<file path="config.mk">
export PLATFORM = ihp-sg13g2
export DESIGN_NAME = stream_merge_weighted
export DESIGN_NICKNAME = d
export VERILOG_FILES = /design/src/rtl/stream_merge_weighted.sv
export SDC_FILE = /design/constraint.sdc
export NUM_CORES = 1
export LEC_CHECK = 0
export BUFFER_PORTS_ARGS = -buffer_cell sg13g2_buf_2
export CAP_MARGIN = 20
export CORE_ASPECT_RATIO = 0.5
export CORE_MARGIN = 20
export CORE_UTILIZATION = 53
export CTS_CLUSTER_DIAMETER = 120
export CTS_CLUSTER_SIZE = 8
export DETAILED_ROUTE_END_ITERATION = 8
export PLACE_DENSITY_LB_ADDON = 0.2
export SLEW_MARGIN = 20
export SYNTH_ARGS = -nofsm -noshare
export SYNTH_HDL_FRONTEND = slang
export SYNTH_SLANG_ARGS = --single-unit
</file>
<file path="constraint.sdc">
create_clock -name clk -period 3.7 [get_ports clk]
set_clock_uncertainty 0.15 [all_clocks]
set_input_delay 0.185 -clock clk [delete_from_list [all_inputs] [get_ports clk]]
set_output_delay 0.185 -clock clk [all_outputs]
set_load 0.01 [all_outputs]
</file>
<file path="src/rtl/stream_merge_weighted.sv">
// N-to-1 stream merge with packet-atomic weighted round-robin arbitration.
// Output stage is a single register that sustains one beat per cycle.
module stream_merge_weighted #(
    parameter int PORTS        = 4,
    parameter int DATA_WIDTH   = 32,
    parameter int WEIGHT_WIDTH = 4,
    parameter int USE_LAST     = 1,
    parameter int ID_WIDTH     = (PORTS > 1) ? $clog2(PORTS) : 1
) (
    input  logic                          clk,
    input  logic                          rst,
    input  logic [PORTS-1:0]              in_valid,
    output logic [PORTS-1:0]              in_ready,
    input  logic [PORTS*DATA_WIDTH-1:0]   in_payload,
    input  logic [PORTS-1:0]              in_last,
    input  logic [PORTS*WEIGHT_WIDTH-1:0] weight,
    output logic                          out_valid,
    input  logic                          out_ready,
    output logic [DATA_WIDTH-1:0]         out_payload,
    output logic [ID_WIDTH-1:0]           out_id,
    output logic                          out_last
);
    localparam logic [0:0] IDLE   = 1'b0;
    localparam logic [0:0] LOCKED = 1'b1;

    logic [0:0]                             state;
    logic [ID_WIDTH-1:0]                    ptr, cur, gnt, gnt_inc;
    logic [WEIGHT_WIDTH-1:0]                credit, cred_base, cred_next, w_sel;
    logic [PORTS-1:0][DATA_WIDTH-1:0]       pay_arr;
    logic [PORTS-1:0][WEIGHT_WIDTH-1:0]     w_arr;
    logic                                   gnt_any, load, acc, beat_last;
    int                                     k;

    assign pay_arr = in_payload;
    assign w_arr   = weight;

    // Circular search from ptr; iterating backwards leaves the nearest requester as the winner.
    always_comb begin
        gnt     = cur;
        gnt_any = (state == LOCKED);
        k       = 0;
        if (state == IDLE) begin
            for (int i = PORTS - 1; i >= 0; i--) begin
                k = int'(ptr) + i;
                if (k >= PORTS) k = k - PORTS;
                if (in_valid[ID_WIDTH'(k)]) begin
                    gnt     = ID_WIDTH'(k);
                    gnt_any = 1'b1;
                end
            end
        end
    end

    assign load      = !out_valid || out_ready;
    assign acc       = !rst && load && gnt_any && in_valid[gnt];
    assign beat_last = (USE_LAST != 0) ? in_last[gnt] : 1'b1;
    assign w_sel     = w_arr[gnt];
    assign gnt_inc   = (gnt == ID_WIDTH'(PORTS - 1)) ? '0 : gnt + ID_WIDTH'(1);

    // A new turn (different port, or the owner ran out) reloads the weight; zero counts as one.
    assign cred_base = (state == IDLE && (gnt != cur || credit == '0))
                     ? ((w_sel == '0) ? WEIGHT_WIDTH'(1) : w_sel)
                     : credit;
    assign cred_next = cred_base - WEIGHT_WIDTH'(1);

    genvar p;
    generate
        for (p = 0; p < PORTS; p++) begin : g_rdy
            assign in_ready[p] = !rst && load && gnt_any && (gnt == ID_WIDTH'(p));
        end
    endgenerate

    always_ff @(posedge clk) begin
        if (rst) begin
            state       <= IDLE;
            ptr         <= '0;
            cur         <= '0;
            credit      <= '0;
            out_valid   <= 1'b0;
            out_payload <= '0;
            out_id      <= '0;
            out_last    <= 1'b0;
        end else begin
            if (load) begin
                out_valid <= acc;
                if (acc) begin
                    out_payload <= pay_arr[gnt];
                    out_id      <= gnt;
                    out_last    <= beat_last;
                end
            end
            if (acc) begin
                cur <= gnt;
                if (beat_last) begin
                    state  <= IDLE;
                    credit <= cred_next;
                    ptr    <= (cred_next == '0) ? gnt_inc : gnt;
                end else begin
                    state  <= LOCKED;
                    credit <= cred_base;
                end
            end
        end
    end
endmodule

</file>
---- Word level (Yosys, flattened, before mapping) ----
Cells that the tools add are included.
Widths: inputs -> output; s select.
cells by class
  reduce and logical (&&, ||, !) cells .... 18
  $mul .................................... 0
  order comparisons ....................... 9
  bitwise logic cells ..................... 1
  shift operators ......................... 0
  eq/ne operators ......................... 4
  add/subtract/negate cells ............... 9
  div/mod/pow operators ................... 0
  muxes and demuxes ....................... 44
operators with widths
  kind                 number
  $bmux 32 s2          1
  $mux 32              1
  $mux 2               15
  $lt 2x4->1 const B   4
  $mux 1               16
  $mux 4               4
  $bmux 1 s2           6
  $logic_not 4->1      3
  $ge 3x3->1 const B   3
  $bmux 4 s2           1
  $logic_and 1x1->1    8
  $sub 2x1->2 const B  4
  $add 2x2->3 const B  2
  $eq 2x2->1 const B   2
  $reduce_and 2->1     2
  $sub 4x1->4 const B  1
  $add 2x1->3 const B  1
  $ge 2x3->1 const B   1
  $lt 2x3->1 const B   1
  $add 2x1->2 const B  1
  $eq 2x1->1 const B   1
  $logic_not 1->1      2
  $logic_not 2->1      1
  $logic_or 1x1->1     2
  other kinds (2)      2
storage, ports and cells
  memory bits (writable) .................. 0
  bits in latches ......................... 0
  memory bits (read-only) ................. 0
  output and inout bits ................... 40
  register bits ........................... 45
  logic and storage cells ................. 93
  memories kept ........................... 0

---- Depth between registers and ports, before layout ----
Gate-level depths: netlist (run 1).
  depth after elaboration ................. 20
  depth in mapped cells ................... 14
  depth with buffers taken out ............ 10

---- Worst setup path after synthesis (run 1) ----
Ideal clock, no wire load.
  kind .................................... input port to flip-flop
  from .................................... input in_valid[2]
  to ...................................... register ptr[1]
  path slack .............................. 1.836 ns
  path buffers ............................ 3
  stages on the path ...................... 13
  data arrival time ....................... 1.579 ns
  cell sequence ........................... buf_16 nor2b_2 o21ai_1 a21o_1 buf_4 a21o_2 buf_8 a221oi_1 nor2_1 or3_1 mux2_2 mux2_1 nor4_2
between the ends
  word-level cells in the longest chain between the ends .. 16
RTL lines
  item                                       line  RTL
  start: declaration                         12    input logic [PORTS-1:0] in_valid,
  $bmux 1 s2                                 46    if (in_valid[ID_WIDTH'(k)]) begin
  $mux 1 (not written as such) (2 in a row)  46
  $mux 2 (4 in a row)                        46
  $mux 2                                     42    if (state == IDLE) begin
  $bmux 4 s2                                 57    assign w_sel = w_arr[gnt];
  $mux 4 (not written as such)               57
  $logic_not 4->1                            62    ? ((w_sel == '0) ? WEIGHT_WIDTH'(1) : w_sel)
  $mux 4 (2 in a row)                        62
  $sub 4x1->4                                64    assign cred_next = cred_base - WEIGHT_WIDTH'(1);
  $logic_not 4->1                            97    ptr <= (cred_next == '0) ? gnt_inc : gnt;
  $mux 2                                     97
  end signal: assignment                     97
  end: declaration                           27    logic [ID_WIDTH-1:0] ptr, cur, gnt, gnt_inc;
Several ways; a longest one is shown, not always the timed one. The select of a mux whose other input is x is not followed.
A chain may end at the register's enable or synchronous reset.

---- Worst setup path after layout (run 1) ----
  from .................................... register ptr[1]
  to ...................................... register out_payload[31]
between the ends
  word-level cells in the longest chain between the ends .. 16
RTL lines
  item                                       line  RTL
  $add 2x2->3                                44    k = int'(ptr) + i;
  $ge 3x3->1 or $sub 2x1->2 (tied branches)  45    if (k >= PORTS) k = k - PORTS;
  $mux 2                                     45
  $mux 2                                     42
  $bmux 1 s2                                 46
  $mux 1 (not written as such) (2 in a row)  46
  $mux 2 (4 in a row)                        46
  $mux 2                                     42
  $bmux 1 s2                                 55    assign acc = !rst && load && gnt_any && in_valid[gnt];
  $mux 1 (not written as such)               55
  $logic_and 1x1->1                          55
  $reduce_and 2->1 (no source line)          n/a
  end signal: assignment                     87    out_payload <= pay_arr[gnt];
  end: declaration                           19    output logic [DATA_WIDTH-1:0] out_payload,
Several ways; a longest one is shown, not always the timed one. The select of a mux whose other input is x is not followed.

==> results of run 1 <==
per-layer routing:
metal / track usage, % / vias to the layer above / wire, um
Metal3: 15.2 / 92 / 7010
Metal5: 0 / - / 0
Metal4: 0 / 0 / 458
Metal2: 25.7 / 1550 / 9500
Metal1: - / 1881 / -
through the flow:
stage / hold WS (ns) / std cells / area (um^2) / total power (W)
after floorplan: 0.153 / 423 / 6600 / 0.00205
after global placement: 0.135 / 617 / 8160 / 0.00232
after detailed placement: 0.140 / 617 / 8160 / 0.00235
after CTS: 0.0462 / 631 / 8400 / 0.00266
after global routing: 0.0456 / 631 / 8400 / 0.00280
final: 0.0517 / 631 / 8400 / 0.00266
state kept, by name (all words and copies together) (netlist names):
| signal | flops |
|---|---|
| out_last | 1 |
| out_id | 2 |
| ptr | 2 |
| state | 1 |
| out_payload | 32 |
| out_valid | 1 |
| credit | 4 |
worst min-delay path by stage:
stage	startpoint	to	slack, ns	depth (start not counted)
floorplan	out_last$_SDFFE_PP0P_	out_last$_SDFFE_PP0P_	0.15	2
global placement	out_payload[16]$_SDFFE_PP0P_	out_payload[16]$_SDFFE_PP0P_	0.14	2
detailed placement	out_payload[9]$_SDFFE_PP0P_	out_payload[9]$_SDFFE_PP0P_	0.14	2
CTS	rst	out_payload[27]$_SDFFE_PP0P_	0.05	2
global route	rst	out_payload[25]$_SDFFE_PP0P_	0.05	2
finish	rst	out_payload[25]$_SDFFE_PP0P_	0.05	2
power by group through the flow:
stage / clock network (W) / logic [W] / registers (W)
2_1_floorplan: 0 / 0.00113 / 0.000926
3_3_place_gp: 0 / 0.00141 / 0.000916
3_5_place_dp: 0 / 0.00143 / 0.000923
4_1_cts: 0.000313 / 0.00143 / 0.000916
5_1_grt: 0.000332 / 0.00155 / 0.000927
6_report: 0.000307 / 0.00143 / 0.000916
logic make-up after synthesis:
logic type                count (synthesis)
other                                     1
buffers and inverters                    52
AOI/OAI and AO/OA                        88
muxes                                    46
and+or+nand+nor                         149
xor gates and xnor gates                  2
DFF                                      43
worst max-delay path, cell delays in order, from the launching register on:
cell and delay [ns]:
sg13g2_dfrbpq_1 0.23, sg13g2_buf_1 0.18, sg13g2_nand2b_1 0.13, sg13g2_a221oi_1 0.11, sg13g2_nand2b_2 0.15, sg13g2_a21oi_2 0.10
sg13g2_buf_1 0.20, sg13g2_buf_1 0.29, sg13g2_buf_1 0.29, sg13g2_buf_1 0.27, sg13g2_mux4_1 0.29, sg13g2_nand2_1 0.05
sg13g2_a21oi_1 0.06
placed cells by master, fill, tap and decap left out, types with 2 or more instances in the layout:
cell	instances
sg13g2_buf_2	194
sg13g2_inv_1	20
sg13g2_nand2b_1	6
sg13g2_a221oi_1	9
sg13g2_nor2b_1	6
sg13g2_nor2_1	19
sg13g2_o21ai_1	9
sg13g2_nand2_1	85
sg13g2_or3_1	2
sg13g2_mux4_1	33
sg13g2_nand3b_1	2
sg13g2_nand3_1	9
sg13g2_mux2_1	12
sg13g2_buf_8	9
sg13g2_or2_1	3
sg13g2_nor3_1	8
sg13g2_buf_1	37
sg13g2_a21o_1	6
sg13g2_a21oi_2	2
sg13g2_dfrbpq_1	43
sg13g2_tiehi	43
sg13g2_a21oi_1	52
sg13g2_a22oi_1	9
sg13g2_and2_1	3
final cells by class:
class                      instances  area, um^2
fill                             510        2630
clock inverter                     5        27.2
inverter                          15        81.6
timing repair buffer             231        2030
tie                               43         312
clock buffer                       9         212
sequential                        43        2110
multi-input combinational        285        3630
==> Flow_metrics.wiki, run 1 <==
{| class="wikitable"
! Metric !! Value
|-
| Total global routing track utilization || 9.95%
|-
| Wire length of the first global-routing pass || 25600 um
|-
| Worst R2R End || out_payload[31]$_SDFFE_PP0P_
|-
| Num ports || 195
|-
| Period utilisation layout || 71.0%
|-
| Share of layout cells above drive strength 1 || 33.4%
|-
| Top cell type's share of synthesized area || 33.5%
|-
| Max rail drop VDD || 7060 uV
|-
| Number of remaining DRC errors || 0
|-
| Clock network fraction of design power || 11.6%
|-
| Hpwl dp || 14700 um
|-
| Number of buffers created by CTS || 9
|-
| Critical path destination || out_payload[31]$_SDFFE_PP0P_
|-
| Internal power || 0.00179 W
|-
| Final critical-path setup slack || 1.07 ns
|-
| Element type at the critical path end || register
|-
| Number of setup buffers added after CTS || 0
|-
| Compound-Gate Fraction of Synth Area || 14.3%
|-
| Clock root buffer || sg13g2_buf_8
|-
| Total of endpoints with negative setup slack in the final report || 0
|-
| X dimension of the die || 194 um
|-
| Sequential Power Share || 34.5%
|-
| Syn_area_per_cell || 16.5 um^2
|-
| Detailed Route Iter0 Violations || 165
|-
| Final Util || 76.1%
|-
| Unrepaired setup endpoints after global routing || no
|-
| Reg-to-reg critical path startpoint || ptr[1]$_SDFFE_PP0P_
|-
| Leakage power || 219 nW
|-
| Placement-stage worst setup slack || 1.07 ns
|-
| Count of H-tree levels built during CTS || 3
|-
| Number of instances in the synthesized netlist || 381
|-
| Area share of xor/xnor cells in the synthesized design || 0.461%
|-
| Total congestion overflow after global routing || 0
|-
| Insertion delay to the later sink of the worst-skew pair || 0.17 ns
|-
| Worst hold-check path type || input pin to register
|-
| Length in cells of the worst reg-to-reg path || 12
|-
| Die span in y || 117 um
|-
| Placement row count || 19
|-
| Required time at the endpoint of the critical path || 3.60 ns
|-
| Clock Sink Count || 43
|-
| Simple-gate share of the synthesized area || 19.1%
|-
| Shortest clock period the worst path allows after layout || 2.63 ns
|-
| Setup slack of the most critical reg-to-reg path || 1.07 ns
|-
| Cell area after technology mapping || 6290 um^2
|-
| Starting density of the core || 57.0%
|-
| Yosys warns || 1
|-
| Post-route antenna net violation count || 0
|-
| Area of the core || 11000 um^2
|-
| Critical Path Source Type || register
|-
| Total routed wirelength || 17000 um
|-
| Tightest Pin Transition || 0.364 ns
|-
| Maximum number of pins on one net before global-route repair || 9
|-
| Switching portion of total power || 32.7%
|-
| Total power density per cell area || 316 nW/um^2
|-
| Max-Cap Viols || 0
|-
| Via density per instance || 5.58
|-
| Number of antenna cells inserted || 0
|-
| TritonCTS clock tree || done
|-
| Count leader, synth || sg13g2_nand2_1
|-
| Area delta synth->final || 33.5%
|-
| Number of global-route vias before repair || 3680
|-
| Post-synthesis mux area share || 23.8%
|-
| Net load switching power || 0.000868 W
|-
| Post-CTS clock slew at the launch and capture registers of the worst setup and hold paths || 0.03 ns
|-
| Part of the Yosys area used for sequential elements || 33.5%
|-
| Number of different library cells in the post-synthesis netlist || 36
|-
| Proportion of power drawn by combinational gates || 53.9%
|-
| Outcome || finished clean
|-
| Peak clock frequency supported by timing || 381 MHz
|-
| Hold violation count in the final report || 0
|-
| Dominant combinational cell family by area after synthesis || multiplexers
|-
| Per-cell routed wire length || 26.9 um
|-
| First-pass DRT Iterations || 4
|-
| Number of buffers inserted by port buffering || 194
|-
| Cts hold-fix bufs || 0
|-
| Endpoint arrival time on the critical path || 2.53 ns
|-
| Commonest cells post-synth || 85 x sg13g2_nand2_1, 52 x sg13g2_a21oi_1, 43 x sg13g2_dfrbpq_1
|-
| # nets final || 783
|-
| Startpoint-to-endpoint class of the critical path || register to register
|-
| Setup TNS || 0 ns
|-
| CP Launch Point || ptr[1]$_SDFFE_PP0P_
|-
| Weighted congestion at the end of routability-driven global placement || 0.631
|-
| Full die area || 22700 um^2
|-
| Number of buffers on the longest clock path || 2
|-
| Peak fanout along the critical path || 8
|-
| Number of resized instances in the post-cts repair step || 0
|-
| Total number of vias || 3523
|-
| Num tapcells || 0
|-
| Pins Over Slew Limit || 0
|-
| Register bit count reported by yosys || 43
|-
| Pins over their fanout limit || 0
|-
| Relative max-transition margin || 85.5%
|-
| Initial antenna violation count || 0
|-
| Most area-consuming cells after synthesis || sg13g2_dfrbpq_1 33%, sg13g2_mux4_1 20%, sg13g2_nand2_1 9.8%, sg13g2_a21oi_1 7.5%, sg13g2_mux2_1 3.5%
|-
| Predominant post-synthesis flop cell || sg13g2_dfrbpq_1
|-
| Post-synthesis cell type with the largest combined area || sg13g2_dfrbpq_1
|}
Note: power is estimated with default switching activity, not from simulation.
==> run 2, diff against run 1 <==
--- a/config.mk
+++ b/config.mk
@@ -9,7 +9,7 @@
 export CAP_MARGIN = 20
 export CORE_ASPECT_RATIO = 0.5
 export CORE_MARGIN = 20
-export CORE_UTILIZATION = 53
+export CORE_UTILIZATION = 49
 export CTS_CLUSTER_DIAMETER = 120
 export CTS_CLUSTER_SIZE = 8
 export DETAILED_ROUTE_END_ITERATION = 8
==> constraint.sdc (replaced) <==
create_clock -name clk -period 2.6 [get_ports clk]
set_clock_uncertainty 0.15 [all_clocks]
set_input_delay 0.13 -clock clk [delete_from_list [all_inputs] [get_ports clk]]
set_output_delay 0.13 -clock clk [all_outputs]
set_load 0.01 [all_outputs]
==> Flow_metrics.wiki, run 2 (same netlist as run 1, synthesis figures left out) <==
{| class="wikitable"
! Metric !! Value
|-
| Outcome || finished clean
|-
| Number of setup buffers added after CTS || 0 (unchanged)
|-
| Hpwl dp || 14600 um (-0.49%)
|-
| Starting density of the core || 52.1% (-5.0 points)
|-
| Num tapcells || 0 (unchanged)
|-
| Total of endpoints with negative setup slack in the final report || 0 (unchanged)
|-
| Reg with most FFs || out_payload
|-
| Insertion delay to the later sink of the worst-skew pair || 0.17 ns (about the same)
|-
| Area of the core || 12100 um^2 (+9.5%)
|-
| WL Metal2 || 9690 um (+2.0%)
|-
| Endpoint arrival time on the critical path || 2.11 ns (-0.42 ns)
|-
| Pwr Total || 0.00382 W (+44%)
|-
| Clock network fraction of design power || 11.6% (about the same)
|-
| Total routed wirelength || 17300 um (+2.2%)
|-
| Wire length of the first global-routing pass || 25700 um (+0.14%)
|-
| Share of layout cells above drive strength 1 || 33.5% (+0.11 points)
|-
| Placement row count || 20 (+1)
|-
| Period utilisation layout || 85.7% (+15 points)
|-
| Number of resized instances in the post-cts repair step || 0 (unchanged)
|-
| Cts hold-fix bufs || 0 (unchanged)
|-
| Num ports || 195 (unchanged)
|-
| Internal power || 0.00256 W (+43%)
|-
| # nets final || 784 (+0.13%)
|-
| Switching portion of total power || 33.0% (+0.31 points)
|-
| Clock root buffer || sg13g2_buf_8
|-
| Number of flip-flops under the largest register name || 32 (unchanged)
|-
| Post-route antenna net violation count || 0 (unchanged)
|-
| Total power density per cell area || 454 nW/um^2 (+44%)
|-
| Leakage power || 273 nW (+24%)
|-
| Metal3 WL || 7250 um (+3.4%)
|-
| Clock Sink Count || 43 (unchanged)
|-
| Sequential Power Share || 34.2% (-0.3 points)
|-
| Max-Cap Viols || 0 (unchanged)
|-
| Startpoint-to-endpoint class of the critical path || register to register
|-
| Weighted congestion at the end of routability-driven global placement || 0.627 (-0.67%)
|-
| Pins over their fanout limit || 0 (unchanged)
|-
| Tightest Pin Transition || 0.398 ns (+0.0349 ns)
|-
| Full die area || 24100 um^2 (+5.9%)
|-
| Pins Over Slew Limit || 0 (unchanged)
|-
| Commonest non-fill, non-tap cell in the layout || sg13g2_buf_2
|-
| First-pass DRT Iterations || 4 (unchanged)
|-
| Critical Path Source Type || register
|-
| Largest registers || out_payload (32), credit (4)
|-
| Peak fanout along the critical path || 8 (unchanged)
|-
| Number of buffers inserted by port buffering || 194 (unchanged)
|-
| Max rail drop VDD || 9140 uV (+30%)
|-
| Initial antenna violation count || 0 (unchanged)
|-
| Number of antenna cells inserted || 0 (unchanged)
|-
| Via density per instance || 5.60 (+0.30%)
|-
| Final Util || 69.7% (-6.4 points)
|-
| WL Metal4 || 399 um (-13%)
|-
| Number of remaining DRC errors || 0 (unchanged)
|-
| Shortest clock period the worst path allows after layout || 2.23 ns (-0.397 ns)
|-
| Element type at the critical path end || register
|-
| Peak clock frequency supported by timing || 449 MHz (+18%)
|-
| Count of H-tree levels built during CTS || 3 (unchanged)
|-
| Net load switching power || 0.00126 W (+45%)
|-
| Leading cell types in the layout, fill and taps excluded || 194 x sg13g2_buf_2, 85 x sg13g2_nand2_1, 52 x sg13g2_a21oi_1
|-
| Number of buffers on the longest clock path || 2 (unchanged)
|-
| Proportion of power drawn by combinational gates || 54.3% (+0.4 points)
|-
| Area delta synth->final || 33.9%
|-
| TritonCTS clock tree || done
|-
| Post-CTS clock slew at the launch and capture registers of the worst setup and hold paths || 0.03 ns (about the same)
|-
| Hold violation count in the final report || 0 (unchanged)
|-
| Total congestion overflow after global routing || 0 (unchanged)
|-
| Number of global-route vias before repair || 3725 (+1.2%)
|-
| X dimension of the die || 200 um (+3.2%)
|-
| Number of buffers created by CTS || 9 (unchanged)
|-
| Worst hold-check path type || input pin to register
|-
| Die span in y || 120 um (+2.6%)
|-
| Total number of vias || 3539 (+0.45%)
|-
| Setup TNS || 0 ns (unchanged)
|-
| Relative max-transition margin || 84.1% (-1.4 points)
|-
| Detailed Route Iter0 Violations || 218 (+32%)
|-
| Total global routing track utilization || 9.46% (-0.50 points)
|-
| Unrepaired setup endpoints after global routing || no
|-
| Required time at the endpoint of the critical path || 2.49 ns (-1.11 ns)
|-
| Per-cell routed wire length || 27.4 um (+2.0%)
|-
| Maximum number of pins on one net before global-route repair || 9 (unchanged)
|}
-- run 2: changes by cell type in the layout (fill, tap and decap cells not counted), sizes merged --
| cell | delta |
|---|---|
| buf | +1 |
-- run 2: cell type report --
class | instances | area [um^2]
fillers | 635 | 3660
multi-input cells | 285 | 3630
flip-flops and latches | 43 | 2110
repair buffers | 232 | 2050
tie cells | 43 | 312
clock buffers | 9 | 212
inverters | 15 | 81.6
clock inverters | 5 | 27.2
-- run 2: final timing paths --
path / from / end / slack [ns] / cells after the start
min: out_ready / out_valid$_SDFFE_PP0P_ / 0.04 / 4
max reg2reg: ptr[1]$_SDFFE_PP0P_ / out_payload[13]$_SDFFE_PP0P_ / 0.37 / 10
min reg2reg: out_payload[26]$_SDFFE_PP0P_ / out_payload[26]$_SDFFE_PP0P_ / 0.15 / 2
max: ptr[1]$_SDFFE_PP0P_ / out_payload[13]$_SDFFE_PP0P_ / 0.37 / 10
-- run 2: through the flow --
step / std cells / worst slack [ns] / instance area (um^2) / hold WS [ns]
final: 632 / 0.371 / 8420 / 0.0403
after detailed placement: 618 / 0.370 / 8180 / 0.140
after global placement: 618 / 0.418 / 8180 / 0.136
after floorplan: 423 / 0.746 / 6600 / 0.124
after global routing: 632 / 0.159 / 8420 / 0.0363
after CTS: 632 / 0.369 / 8420 / 0.0321
-- run 2: power by group through the flow --
stage	Sequential [W]	Combinational, W	Clock [W]
finish	0.00131	0.00208	0.000442
global route	0.00132	0.00224	0.000477
CTS	0.00131	0.00208	0.000453
detailed placement	0.00132	0.00206	0
global placement	0.00131	0.00205	0
floorplan	0.00132	0.00160	0
-- run 2: worst max-delay path: stages, from the launching register on --
cell and delay, ns:
sg13g2_dfrbpq_1 0.25, sg13g2_mux2_1 0.21, sg13g2_a22oi_1 0.16, sg13g2_nand2b_2 0.09
sg13g2_a21oi_2 0.15, sg13g2_mux2_1 0.22, sg13g2_nor2b_1 0.32, sg13g2_buf_8 0.18
sg13g2_buf_1 0.16, sg13g2_nand2_1 0.09, sg13g2_a21oi_1 0.10
-- run 2: metal layers --
metal	part of all wire [%]	track usage, %
Metal5	0	0
Metal2	56	24.6
Metal4	2.3	0
Metal3	42	14.4
==> run 3, diff against run 2 <==
--- a/config.mk
+++ b/config.mk
@@ -9,7 +9,7 @@
 export CAP_MARGIN = 20
 export CORE_ASPECT_RATIO = 0.5
 export CORE_MARGIN = 20
-export CORE_UTILIZATION = 49
+export CORE_UTILIZATION = 53
 export CTS_CLUSTER_DIAMETER = 120
 export CTS_CLUSTER_SIZE = 8
 export DETAILED_ROUTE_END_ITERATION = 8
==> constraint.sdc (replaced) <==
create_clock -name clk -period 2.8 [get_ports clk]
set_clock_uncertainty 0.15 [all_clocks]
set_input_delay 0.14 -clock clk [delete_from_list [all_inputs] [get_ports clk]]
set_output_delay 0.14 -clock clk [all_outputs]
set_load 0.01 [all_outputs]
==> Flow_metrics.wiki, run 3 (same netlist as run 1, synthesis figures left out) <==
{| class="wikitable"
! Metric !! Value
|-
| Outcome || finished clean
|-
| Peak clock frequency supported by timing || 436 MHz (-2.9%)
|-
| Endpoint arrival time on the critical path || 2.17 ns (+0.06 ns)
|-
| Initial antenna violation count || 0 (unchanged)
|-
| Reg with most FFs || out_payload
|-
| Tightest Pin Transition || 0.399 ns (+0.000409 ns)
|-
| Pins over their fanout limit || 0 (unchanged)
|-
| Number of buffers inserted by port buffering || 194 (unchanged)
|-
| Period utilisation layout || 82.0% (-3.8 points)
|-
| Seq. cell area || 2110 um^2 (unchanged)
|-
| Number of antenna cells inserted || 0 (unchanged)
|-
| Area of the core || 11000 um^2 (-8.7%)
|-
| Post-CTS clock slew at the launch and capture registers of the worst setup and hold paths || 0.03 ns (about the same)
|-
| Number of resized instances in the post-cts repair step || 0 (unchanged)
|-
| Pwr Total || 0.00354 W (-7.4%)
|-
| Die span in y || 117 um (-2.6%)
|-
| Slowest cell on the critical path || sg13g2_buf_1
|-
| Multi-input gate area in the final layout || 3630 um^2 (unchanged)
|-
| Worst hold-check path type || input pin to register
|-
| Post-route antenna net violation count || 0 (unchanged)
|-
| Leakage power || 222 nW (-19%)
|-
| Total global routing track utilization || 10.4% (+0.91 points)
|-
| Total of endpoints with negative setup slack in the final report || 0 (unchanged)
|-
| Number of global-route vias before repair || 3694 (-0.83%)
|-
| Wire length of the first global-routing pass || 26800 um (+4.5%)
|-
| Element type at the critical path end || register
|-
| CP Buf/Inv Count || 1 (-1)
|-
| # nets final || 783 (-0.13%)
|-
| Full die area || 22700 um^2 (-5.6%)
|-
| Total number of vias || 3557 (+0.51%)
|-
| Placement-stage worst setup slack || 0.483 ns (+0.112 ns)
|-
| Num tapcells || 0 (unchanged)
|-
| Starting density of the core || 57.0% (+5.0 points)
|-
| Number of flip-flops under the largest register name || 32 (unchanged)
|-
| Required time at the endpoint of the critical path || 2.68 ns (+0.19 ns)
|-
| Total routed wirelength || 17600 um (+1.6%)
|-
| Share of layout cells above drive strength 1 || 33.8% (+0.21 points)
|-
| Number of buffers on the longest clock path || 2 (unchanged)
|-
| Shortest clock period the worst path allows after layout || 2.29 ns (+0.0656 ns)
|-
| TritonCTS clock tree || done
|-
| Max rail drop VDD || 6060 uV (-34%)
|-
| Total congestion overflow after global routing || 0 (unchanged)
|-
| First-pass DRT Iterations || 4 (unchanged)
|-
| Weighted congestion at the end of routability-driven global placement || 0.637 (+1.5%)
|-
| Largest registers || out_payload (32), credit (4)
|-
| Cell family with the largest share of critical-path delay || multiplexers
|-
| Pins Over Slew Limit || 0 (unchanged)
|-
| Via density per instance || 5.64 (+0.67%)
|-
| Maximum number of pins on one net before global-route repair || 9 (unchanged)
|-
| Clock root buffer || sg13g2_buf_8
|-
| Summed area of non-filler cells in the final layout || 8400 um^2 (-0.24%)
|-
| Commonest non-fill, non-tap cell in the layout || sg13g2_buf_2
|-
| Hold violation count in the final report || 0 (unchanged)
|-
| Number of buffers created by CTS || 9 (unchanged)
|-
| Num ports || 195 (unchanged)
|-
| Post-placement cell area || 8160 um^2 (-0.24%)
|-
| Delay of the slowest cell on the worst path || 0.36 ns (+0.04 ns)
|-
| Ordered cell list for the critical path || mux2_1 > a22oi_1 > nand2b_2 > a21oi_2 > buf_1 > mux2_1 > nand2_2 > nor3_1 > mux2_1 > nor4_2
|-
| Placement row count || 19 (-5.0%)
|-
| Hpwl dp || 15100 um (+3.0%)
|-
| Max-Cap Viols || 0 (unchanged)
|-
| Area delta synth->final || 33.5%
|-
| Filler instances || 485 (-24%)
|-
| X dimension of the die || 194 um (-3.1%)
|-
| Cts hold-fix bufs || 0 (unchanged)
|-
| Per-cell routed wire length || 27.9 um (+1.8%)
|-
| Most Frequent Cell on Critical Path || sg13g2_mux2_1
|-
| Peak fanout along the critical path || 8 (unchanged)
|-
| Insertion delay to the later sink of the worst-skew pair || 0.17 ns (about the same)
|-
| Clock Sink Count || 43 (unchanged)
|-
| Count of H-tree levels built during CTS || 3 (unchanged)
|-
| Total power density per cell area || 422 nW/um^2 (-7.2%)
|-
| Final critical-path setup slack || 0.505 ns (+0.134 ns)
|-
| Setup TNS || 0 ns (unchanged)
|-
| Critical Path Source Type || register
|-
| Leading cell types in the layout, fill and taps excluded || 196 x sg13g2_buf_2, 85 x sg13g2_nand2_1, 52 x sg13g2_a21oi_1
|-
| Startpoint-to-endpoint class of the critical path || register to register
|-
| Number of remaining DRC errors || 0 (unchanged)
|-
| Detailed Route Iter0 Violations || 247 (+13%)
|-
| Number of setup buffers added after CTS || 0 (unchanged)
|-
| Relative max-transition margin || 84.1% (about the same)
|-
| Unrepaired setup endpoints after global routing || no
|}
## run 3: through the flow
| step | util (%) | std cells | hold WS [ns] |
|---|---|---|---|
| 2_1_floorplan | - | 423 | 0.134 |
| 3_3_place_gp | 74.0 | 617 | 0.135 |
| 3_5_place_dp | 74.0 | 617 | 0.140 |
| 4_1_cts | 76.2 | 631 | 0.0343 |
| 5_1_grt | 76.2 | 631 | 0.0621 |
| 6_report | 76.2 | 631 | 0.0413 |
## run 3: power by group
group	internal [W]	switching (W)	total (W)
Combinational	0.00100	0.000920	0.00192
Sequential	0.00112	0.0000933	0.00122
Clock	0.000241	0.000160	0.000401
Total	0.00237	0.00117	0.00354
## run 3: area by class of cell
cell class | instances | share of cell area (%)
Clock buffer | 9 | 2.53
Tie cell | 43 | 3.71
Multi-Input combinational cell | 285 | 43.2
Inverter | 15 | 0.972
Timing Repair Buffer | 231 | 24.2
Sequential cell | 43 | 25.1
Clock inverter | 5 | 0.324
## run 3: per-layer routing
metal | routed length [um] | up-vias | global-route usage, %
Metal5 | 0 | - | 0
Metal4 | 647 | 0 | 0
Metal3 | 7370 | 101 | 15.9
Metal2 | 9610 | 1573 | 26.7
Metal1 | - | 1883 | -
## run 3: path summary, 6_finish.rpt
kind | start | end | slack [ns] | cells after the start
setup / recovery | ptr[1]$_SDFFE_PP0P_ | ptr[1]$_SDFFE_PP0P_ | 0.51 | 10
hold / removal | out_ready | out_valid$_SDFFE_PP0P_ | 0.04 | 4
setup reg to reg | ptr[1]$_SDFFE_PP0P_ | ptr[1]$_SDFFE_PP0P_ | 0.51 | 10
hold reg to reg | out_payload[25]$_SDFFE_PP0P_ | out_payload[25]$_SDFFE_PP0P_ | 0.15 | 2
## run 3: worst min-delay path, cell delays in order
cell and delay [ns]:
sg13g2_buf_2 0.05, sg13g2_inv_1 0.04, sg13g2_nand2_1 0.04, sg13g2_a21oi_1 0.05
